`src/rtl/gol_pkg.sv`:
```
// Shared types and constants for the Game of Life frame-store datapath.
package gol_pkg;

  typedef enum logic [1:0] {
    FREE  = 2'd0,
    WRITE = 2'd1,
    READY = 2'd2,
    SHOW  = 2'd3
  } bank_state_t;

  localparam int GEN_CNT_W  = 16;
  localparam int DEF_DATA_W = 5;

endpackage

```
`src/rtl/gol_gen_divider.sv`:
```
// Generation-rate divider: one tick every speed+1 video frames.
module gol_gen_divider #(
  parameter int SPEED_W = 4
) (
  input  logic               clk,
  input  logic               rst_n,
  input  logic               video_sof,
  input  logic [SPEED_W-1:0] speed,
  output logic               tick
);

  logic [SPEED_W-1:0] count;

  // Compare with >= so lowering speed mid-count ticks on the very next frame.
  assign tick = video_sof && (count >= speed);

  always_ff @(posedge clk or negedge rst_n) begin
    if (!rst_n) begin
      count <= '0;
    end else if (video_sof) begin
      count <= tick ? '0 : count + 1'b1;
    end
  end

endmodule

```
`src/rtl/gol_bank_ctrl.sv`:
```
// N-buffer frame-store controller: bank lifecycle, engine grant handshake, tear-free display swap.
// Optional statistics counters (drop_ticks, skip_gens) are built when GOL_BANK_STATS_EN is defined.
module gol_bank_ctrl
  import gol_pkg::*;
#(
  parameter  int NUM_BANKS = 2,
  parameter  int DATA_W    = DEF_DATA_W,
  parameter  int SPEED_W   = 4,
  localparam int BW        = (NUM_BANKS <= 2) ? 1 : $clog2(NUM_BANKS)
) (
  input  logic                        clk,
  input  logic                        rst_n,
  input  logic                        video_sof,
  input  logic [SPEED_W-1:0]          speed,
  input  logic                        eng_req,
  output logic                        eng_grant,
  input  logic                        eng_done,
  input  logic                        eng_init,
  input  logic                        eng_we,
  output logic [BW-1:0]               eng_rd_bank,
  output logic [BW-1:0]               eng_wr_bank,
  output logic [NUM_BANKS-1:0]        bank_we,
  input  logic [NUM_BANKS*DATA_W-1:0] bank_dout_a,
  input  logic [NUM_BANKS*DATA_W-1:0] bank_dout_b,
  output logic [DATA_W-1:0]           dout_display,
  output logic [DATA_W-1:0]           dout_engine,
  output logic [BW-1:0]               disp_bank,
  output logic [GEN_CNT_W-1:0]        gen_count,
  output logic [GEN_CNT_W-1:0]        drop_ticks,
  output logic [GEN_CNT_W-1:0]        skip_gens
);

  bank_state_t state_q [NUM_BANKS];
  bank_state_t state_d [NUM_BANKS];

  logic          tick;
  logic          tick_pending;
  logic [BW-1:0] newest_idx;
  logic          has_ready, has_write, free_ok;
  logic [BW-1:0] ready_idx, write_idx, free_idx;
  logic          grant_fire, done_fire, swap_fire;
  logic [BW-1:0] disp_bank_p1, eng_rd_bank_p1;

  gol_gen_divider #(
    .SPEED_W (SPEED_W)
  ) u_divider (
    .clk       (clk),
    .rst_n     (rst_n),
    .video_sof (video_sof),
    .speed     (speed),
    .tick      (tick)
  );

  // Descending scan so the lowest-index FREE bank wins.
  always_comb begin
    has_ready = 1'b0;
    has_write = 1'b0;
    free_ok   = 1'b0;
    ready_idx = '0;
    write_idx = '0;
    free_idx  = '0;
    for (int i = NUM_BANKS - 1; i >= 0; i--) begin
      if (state_q[i] == FREE) begin
        free_ok  = 1'b1;
        free_idx = BW'(i);
      end
      if (state_q[i] == READY) begin
        has_ready = 1'b1;
        ready_idx = BW'(i);
      end
      if (state_q[i] == WRITE) begin
        has_write = 1'b1;
        write_idx = BW'(i);
      end
    end
  end

  assign grant_fire = eng_req && tick_pending && !has_write && free_ok && !eng_init;
  assign done_fire  = eng_done && has_write;
  assign swap_fire  = video_sof && has_ready;

  // A simultaneous swap consumes the pre-cycle READY bank, so the completing one is not a skip.
  always_comb begin
    for (int i = 0; i < NUM_BANKS; i++) begin
      state_d[i] = state_q[i];
      if (swap_fire && (BW'(i) == ready_idx)) begin
        state_d[i] = SHOW;
      end else if (swap_fire && (state_q[i] == SHOW)) begin
        state_d[i] = FREE;
      end else if (done_fire && (state_q[i] == WRITE)) begin
        state_d[i] = READY;
      end else if (done_fire && (state_q[i] == READY)) begin
        state_d[i] = FREE;
      end else if (grant_fire && (BW'(i) == free_idx)) begin
        state_d[i] = WRITE;
      end
    end
  end

  always_ff @(posedge clk or negedge rst_n) begin
    if (!rst_n) begin
      for (int i = 0; i < NUM_BANKS; i++) begin
        state_q[i] <= (i == 0) ? SHOW : FREE;
      end
      disp_bank    <= '0;
      newest_idx   <= '0;
      eng_rd_bank  <= '0;
      eng_wr_bank  <= '0;
      eng_grant    <= 1'b0;
      tick_pending <= 1'b0;
      gen_count    <= '0;
    end else begin
      for (int i = 0; i < NUM_BANKS; i++) begin
        state_q[i] <= state_d[i];
      end
      eng_grant    <= grant_fire;
      tick_pending <= tick || (tick_pending && !grant_fire);
      if (swap_fire) begin
        disp_bank <= ready_idx;
      end
      if (grant_fire) begin
        eng_wr_bank <= free_idx;
        eng_rd_bank <= newest_idx;
      end
      if (done_fire) begin
        newest_idx <= write_idx;
        gen_count  <= gen_count + 1'b1;
      end
    end
  end

  // ---- stage p0 -> p1: bank selects aligned to the 1-cycle RAM read latency ----
  always_ff @(posedge clk or negedge rst_n) begin
    if (!rst_n) begin
      disp_bank_p1   <= '0;
      eng_rd_bank_p1 <= '0;
    end else begin
      disp_bank_p1   <= disp_bank;
      eng_rd_bank_p1 <= eng_rd_bank;
    end
  end

  always_comb begin
    dout_display = '0;
    dout_engine  = '0;
    for (int i = 0; i < NUM_BANKS; i++) begin
      if (disp_bank_p1 == BW'(i)) begin
        dout_display = bank_dout_a[i*DATA_W +: DATA_W];
      end
      if (eng_rd_bank_p1 == BW'(i)) begin
        dout_engine = bank_dout_b[i*DATA_W +: DATA_W];
      end
    end
  end

  always_comb begin
    for (int i = 0; i < NUM_BANKS; i++) begin
      bank_we[i] = eng_we && (eng_init ||
                   ((eng_wr_bank == BW'(i)) && (state_q[i] == WRITE)));
    end
  end

`ifdef GOL_BANK_STATS_EN
  function automatic logic [GEN_CNT_W-1:0] sat_inc(input logic [GEN_CNT_W-1:0] v);
    return (&v) ? v : v + 1'b1;
  endfunction

  logic [GEN_CNT_W-1:0] drop_cnt, skip_cnt;

  always_ff @(posedge clk or negedge rst_n) begin
    if (!rst_n) begin
      drop_cnt <= '0;
      skip_cnt <= '0;
    end else begin
      if (tick && tick_pending && !grant_fire) begin
        drop_cnt <= sat_inc(drop_cnt);
      end
      if (done_fire && has_ready && !swap_fire) begin
        skip_cnt <= sat_inc(skip_cnt);
      end
    end
  end

  assign drop_ticks = drop_cnt;
  assign skip_gens  = skip_cnt;
`else
  assign drop_ticks = '0;
  assign skip_gens  = '0;
`endif

endmodule

```
`config.mk`:
```
export PLATFORM = ihp-sg13g2
export DESIGN_NAME = gol_bank_ctrl
export DESIGN_NICKNAME = d
export VERILOG_FILES = /design/src/rtl/gol_pkg.sv /design/src/rtl/gol_gen_divider.sv /design/src/rtl/gol_bank_ctrl.sv
export SDC_FILE = /design/constraint.sdc
export NUM_CORES = 1
export LEC_CHECK = 0
export BUFFER_PORTS_ARGS = -buffer_cell sg13g2_buf_2
export CAP_MARGIN = 30
export CORE_UTILIZATION = 42
export DETAILED_ROUTE_END_ITERATION = 12
export PLACE_DENSITY = 0.8
export SLEW_MARGIN = 0
export SYNTH_ARGS = -nofsm -noshare
export SYNTH_HDL_FRONTEND = slang
export SYNTH_SLANG_ARGS = --single-unit
```
`constraint.sdc`:
```
create_clock -name clk -period 1.3 [get_ports clk]
set_input_delay 0.065 -clock clk [delete_from_list [all_inputs] [get_ports clk]]
set_output_delay 0.065 -clock clk [all_outputs]
set_load 0.01 [all_outputs]
```
After elaboration in Yosys (flattened, before gate mapping)

Cells that the tools add are included.

Flip-flop bits (word level): 32
Input bits: 31
Output and inout port bits: 64
Word-level logic and storage cells: 78

$add $sub $neg: 2
Order comparisons: 1
Equal/unequal tests: 6
Multiplexer cells: 22
Bitwise operators: 3
Reduce and logical (&&, ||, !) cells: 32

Operators by type and width:

| cell                                                 | count |
|---|---|
| logical AND 1 bit                                    | 22 |
| two-way mux 2 bit                                    | 10 |
| adder 16 x 1 -> 16 bit (second input constant)       | 1 |
| two-way mux 5 bit                                    | 2 |
| nonzero test 5 bit                                   | 2 |
| two-way mux 1 bit                                    | 9 |
| equality test 2 bit (second input constant)          | 4 |
| adder 4 x 1 -> 4 bit (second input constant)         | 1 |
| equality test 2 x 1 -> 1 bit (second input constant) | 2 |
| >= comparator 4 bit                                  | 1 |
| zero test 2 bit                                      | 2 |
| two-way mux 4 bit                                    | 1 |
| zero test 1 bit                                      | 3 |
| logical OR 1 bit                                     | 3 |
| inverter 1 bit                                       | 3 |

Depth between registers and ports, before layout

Gate-level depths: netlist of the first run.

Word-level depth: 13
Depth in mapped cells: 6
Gate-level depth less buffers: 4

Cells and area by module

A second synthesis of the first run with hierarchy kept.

Cells, all modules: 206
Area, all modules: 3371.1 um2

By module, submodules not included:

| module          | instances | cells an instance | area an instance (um2) | sequential area each (um2) |
|---|---|---|---|---|
| gol_bank_ctrl   | 1         | 164               | 2812.3                 | 1371.7 |
| gol_gen_divider | 1         | 42                | 558.8                  | 196.0 |

Worst setup path after synthesis of the first run

No wires, ideal clock.

Path kind: register to register
From: reg gen_count[3]
To: reg gen_count[14]
Library setup time: 123 ps
Data arrival time: 891 ps
Required time: 1177 ps
Setup slack: 286 ps
Stages on the path, launching flop included: 5
Path buffers: 0
Clock period less this slack: 1014 ps
Cell sequence: dfrbpq_1 -> nand4_1 -> nor3_1 -> nand4_1 -> xnor2_1

Cells in the longest elaborated chain, start to end: 1

RTL lines:

| what                   | line                 | text |
|---|---|---|
| from (decl)            | gol_bank_ctrl.sv:28  | `output logic [GEN_CNT_W-1:0] gen_count,` |
| from (signal assigned) | gol_bank_ctrl.sv:127 | `gen_count <= gen_count + 1'b1;` |
| adder 16 x 1 -> 16 bit | gol_bank_ctrl.sv:127 |  |

Every way passes these cells.
A chain may end at the register's enable or synchronous reset.

Final worst setup path of the first run

From: reg gen_count[3]
To: reg gen_count[15]

The elaborated chain is that of the path after synthesis.

==> impl_metrics.yaml, run 1 <==
timing:
  finalSetupTns_ns: 0
  timing.final.crit_share_pct: 85.9
  fmax_mhz: 895
  hold_viol_final: 0
  finalMaxSlewViolations: 0
  skew_ns: 0.00360
  post-route-min-period_ns: 1.12
  worstMarginPinSlew_ns: 0.275
  rsz0062_at_grt: "no"
  slew_headroom_pct: 89.0
  drv_fanout: 0
  setup_violations: 0
floorplan:
  die_y_um: 124
  fp.dieArea_um2: 15300
  die_w_um: 124
  floorplan.initialDensity_pct: 43.1
  ioPinCount: 95
  rows: 23
  core_area_um2: 7680
  nWellTaps: 0
synth:
  yosysWarningCount: 1
  ys_types: 29
  ys_ff_latch: 32
  syn_area_um2: 3310
  ys.flop_type: "dfrbpq_1"
  ys_seq_area_share_pct: 47.4
  synthTopCellsByArea: "dfrbpq_1 (47%), buf_1 (7.2%), xnor2_1 (7.0%)"
  yosys.area.top_type_share_pct: 47.4
  synth.avg_cell_area_um2: 16.4
  syn_inst: 202
  synth_top_cell_by_area: "dfrbpq_1"
clock_network:
  postCtsHoldBufs: 0
  cts.path.max_buffers: 2
  clk_latency_ns: 0.21
  ctsResizeCount: 0
  cts_num_sinks: 32
  cts_buffers: 9
  h-tree-depth: 3
  cts-root-buf: "buf_4"
  path_clk_slew_ns: 0.04
  postCtsSetupBuffers: 0
  cts_tree: "done"
critical_path:
  worstSetupStartpointType: "flop"
  cp_num_buf_inv: 0
  crit_type: "reg2reg"
  path_cells: "nand4_1 -> nor3_1 -> nand4_1 -> xnor2_1"
  critical-path-top-delay-family: "simple AND/OR/NAND/NOR gates"
  critPathRequiredTime_ns: 1.40
  cp_slowest_cell: "nor3_1"
  critPathMaxStageDelay_ns: 0.28
  endpoint_kind: "flop"
  rr_worst_depth: 4
  critical_path.max_fanout: 8
  r2r-end: "gen_count[15]"
  crit_arrival_ns: 1.22
  critPathMostFrequentCell: "nand4_1"
  rr_startpoint: "gen_count[3]"
  r2r_slack_ns: 0.18
grt:
  grt_pass1_wl_um: 9980
  grt_max_degree: 9
  antenna_found_initial: 0
  grt_pass1_vias: 1559
  grt.overflow.total: 0
  grt_util_all_layers_pct: 5.85
cells_and_area:
  diodes: 0
  area_growth_pct: 20.6
  final_common_cell: "buf_2"
  fin_util_pct: 51.9
  seq_area_um2: 1570
  multiInputGateArea_um2: 1370
  final_cell_mix: "buf_2 (62), tielo (32), dfrbpq_1 (32), xnor2_1 (16), nand2_1 (13)"
  fin_nets: 310
  fill_cells: 436
  layout-drive-gt1-share_pct: 27.1
detailed_routing:
  vias: 1475
  wl_um: 6420
  antenna_left: 0
  via_per_inst: 5.32
  wire_per_inst_um: 23.2
  drc_errors: 0
  drtPass1Iterations: 4
  drtIter0Drc: 61
place:
  place_hpwl_um: 5380
  port_buffers: 62
  gp_congestion: 0.609
power_and_ir_drop:
  p_total_uw: 3220
  p_leak_uw: 0.253
  peakVddDrop_uv: 5470
  p_per_area_nw_per_um2: 808
run:
  cap_violations: 0
hold_path:
  hold_class: "in2async"
status:
  outcome: "finished, final reports clean"
sequential cells by signal, summed over array words and instances (netlist names):
register	flops
gen_count	16
state_q	4
eng_rd_bank	1
eng_rd_bank_p1	1
newest_idx	1
disp_bank_p1	1
disp_bank	1
tick_pending	1
u_divider.count	4
eng_grant	1
eng_wr_bank	1
worst max-delay path by stage:
stage / startpoint / end / slack (ns) / depth (start not counted)
5_1_grt: gen_count[3] / gen_count[15] / 0.10 / 4
2_1_floorplan: gen_count[3] / gen_count[14] / 0.29 / 4
3_3_place_gp: gen_count[3] / gen_count[15] / 0.24 / 4
6_report: gen_count[3] / gen_count[15] / 0.18 / 4
3_5_place_dp: gen_count[3] / gen_count[15] / 0.20 / 4
4_1_cts: gen_count[3] / gen_count[15] / 0.19 / 4
cell usage after synthesis (7+ instances only):
master	count
buf_1	33
dfrbpq_1	32
xnor2_1	16
nand2_1	13
mux2_1	10
nand3_1	9
nor2_1	9
nor3_1	9
inv_1	8
nand4_1	8
a21oi_1	7
cell type report:
type | count | area share, %
multi-input cells | 124 | 34.4
repair buffers | 72 | 16.1
flip-flops and latches | 32 | 39.3
clock buffers | 9 | 3.28
tie cells | 32 | 5.82
inverters | 8 | 1.09
kinds of logic after synthesis:
group,share of synthesized area (%)
other,0.220
buffers and inverters,10.9
AO/OA/AOI/OAI,6.42
multiplexers,6.09
AND/OR/NAND/NOR,20.2
XOR/XNOR,8.78
flip-flops,47.4
per-stage QoR:
| step | cell area [um2] | cells | worst slack, ns | hold WS, ns |
|---|---|---|---|---|
| floorplan | 3530 | 233 | 0.286 | 0.162 |
| global route | 3990 | 277 | 0.102 | 0.0822 |
| global placement | 3860 | 268 | 0.244 | 0.212 |
| detailed placement | 3860 | 268 | 0.200 | 0.215 |
| CTS | 3990 | 277 | 0.193 | 0.0754 |
| finish | 3990 | 277 | 0.183 | 0.0761 |
layer usage:
layer / up-vias / routed length, um / global-route usage (%) / part of all wire, %
Metal1: 802 / - / - / -
Metal2: 644 / 3100 / 13.4 / 48
Metal3: 29 / 3230 / 10.4 / 50
Metal4: 0 / 94 / 0 / 1.5
Metal5: - / 0 / 0 / 0
where the power goes:
part | total, uW | switching (uW) | internal, uW
registers | 1910 | 193 | 1710
clock network | 463 | 211 | 252
logic | 850 | 407 | 443
total | 3220 | 811 | 2410
worst reg2reg max path: cells and delay by family, from the launching register on:
kind          cells  stage delay, ns
flops             1            0.26
xor+xnor          1            0.12
simple gates      3            0.63
Note: power is estimated with default switching activity, not from simulation.
==> inputs of run 2 (changes only) <==
CAP_MARGIN = 25   (was 30)
CORE_UTILIZATION = 48   (was 42)
HOLD_SLACK_MARGIN = 0.15   (was default)
PLACE_DENSITY = 0.89   (was 0.8)
==> impl_metrics.yaml, run 2 (synthesized netlist as in run 1, its figures left out) <==
status:
  outcome: "finished, final reports clean"
floorplan:
  rows: 21
  die_y_um: 118
  die_w_um: 118
  nWellTaps: 0
  ioPinCount: 95
  floorplan.initialDensity_pct: 50.4
  core_area_um2: 6550
  fp.dieArea_um2: 13900
detailed_routing:
  drtIter0Drc: 117
  vias: 1503
  drtPass1Iterations: 4
  antenna_left: 0
  drc_errors: 0
  wire_per_inst_um: 24.4
  wl_um: 6850
  via_per_inst: 5.35
timing:
  hold_viol_final: 0
  fmax_mhz: 853
  finalMaxSlewViolations: 0
  setup_violations: 0
  worstMarginPinSlew_ns: 0.294
  drv_fanout: 0
  post-route-min-period_ns: 1.17
  slew_headroom_pct: 88.3
  skew_ns: 0.00711
  finalSetupTns_ns: 0
  timing.final.crit_share_pct: 90.2
  rsz0062_at_grt: "no"
clock_network:
  cts_num_sinks: 32
  cts-root-buf: "buf_4"
  clk_latency_ns: 0.21
  ctsResizeCount: 0
  cts_tree: "done"
  cts_buffers: 9
  h-tree-depth: 3
  path_clk_slew_ns: 0.04
  cts.path.max_buffers: 2
cells_and_area:
  largest_reg_flops: 16
  fin_cells: 281
  final_cell_mix: "buf_2 (62), tielo (32), dfrbpq_1 (32), xnor2_1 (16), nand2_1 (13)"
  area_growth_pct: 22.4
  reg.largest.list: "gen_count x16, state_q x4, u_divider.count x4"
  layout-drive-gt1-share_pct: 26.3
  regMostFlops: "gen_count"
  diodes: 0
  final_common_cell: "buf_2"
  fin_nets: 314
  final_cell_area_um2: 4050
critical_path:
  crit_arrival_ns: 1.27
  endpoint_kind: "flop"
  path_cells: "dlygate4sd3_1 -> buf_2 -> nand4_1 -> a21oi_2 -> buf_1 -> nand4_1 -> xnor2_1"
  cp_num_buf_inv: 3
  critical-path-top-delay-family: "buffers and inverters"
  critPathMostFrequentCell: "nand4_1"
  critPathMaxStageDelay_ns: 0.35
  critical_path.max_fanout: 8
  path_depth: 7
  r2r-end: "gen_count[14]"
  r2r_slack_ns: 0.17
  worstSetupStartpointType: "primary input"
  crit_type: "in2reg"
  startpoint: "eng_done"
  cp_slowest_cell: "dlygate4sd3_1"
  rr_worst_depth: 4
  critPathRequiredTime_ns: 1.39
  rr_startpoint: "gen_count[3]"
  worstSetupEndpoint: "gen_count[8]"
grt:
  grt_pass1_wl_um: 10400
  antenna_found_initial: 0
  grt.overflow.total: 0
  grt_pass1_vias: 1524
  grt_util_all_layers_pct: 6.73
  grt_max_degree: 9
place:
  placed_cell_area_um2: 3840
  place_inst: 267
  gp_congestion: 0.539
  place_hpwl_um: 5630
  port_buffers: 62
power_and_ir_drop:
  p_per_area_nw_per_um2: 805
  p_leak_uw: 0.178
  peakVddDrop_uv: 6050
hold_path:
  hold_class: "in2reg"
run:
  cap_violations: 0
run 2: cell type report:
class / count / area (um2)
tie: 32 / 232
timing repair buffer: 76 / 700
sequential: 32 / 1570
multi-input combinational: 124 / 1370
fill: 347 / 2510
inverter: 8 / 43.5
clock buffer: 9 / 131
run 2: worst min path at each step:
stage / startpoint / end / slack (ns) / cells past startpoint
5_1_grt: eng_init / eng_grant / 0.19 / 3
6_report: eng_init / eng_grant / 0.17 / 3
3_3_place_gp: eng_rd_bank / eng_rd_bank_p1 / 0.21 / 0
4_1_cts: eng_init / eng_grant / 0.17 / 3
2_1_floorplan: rst_n / disp_bank / 0.16 / 0
3_5_place_dp: eng_rd_bank / eng_rd_bank_p1 / 0.22 / 0
run 2: per-layer routing:
metal	track usage, %	part of all wire [%]	wire, um
Metal2	17.1	52	3540
Metal4	0	1.8	122
Metal3	10.7	47	3190
Metal5	0	0	0
run 2: per-stage QoR:
step	total power, uW	utilization, %	hold slack, ns	worst slack, ns
4_1_cts	3260	61.6	0.167	0.0666
6_report	3260	61.7	0.174	0.128
2_1_floorplan	2520	-	0.162	0.286
3_5_place_dp	2780	58.6	0.216	0.176
3_3_place_gp	2740	58.6	0.210	0.243
5_1_grt	3430	61.7	0.191	0.0614
run 2: what timing repair did:
| item | 4_1_cts | 5_1_grt |
|---|---|---|
| setup endpoints to repair | 0 | 1 |
| hold endpoints to repair | 14 | 0 |
| hold buffers | 4 | 0 |
| setup buffers | 0 | 1 |
run 2: worst min-delay path: stages:
cell      delay, ns
buf_2          0.06
nand3b_1       0.11
a221oi_1       0.09
run 2: power breakdown:
group | total [uW] | internal (uW) | switching (uW)
sequential | 1920 | 1710 | 201
combinational | 870 | 448 | 423
clock | 472 | 253 | 219
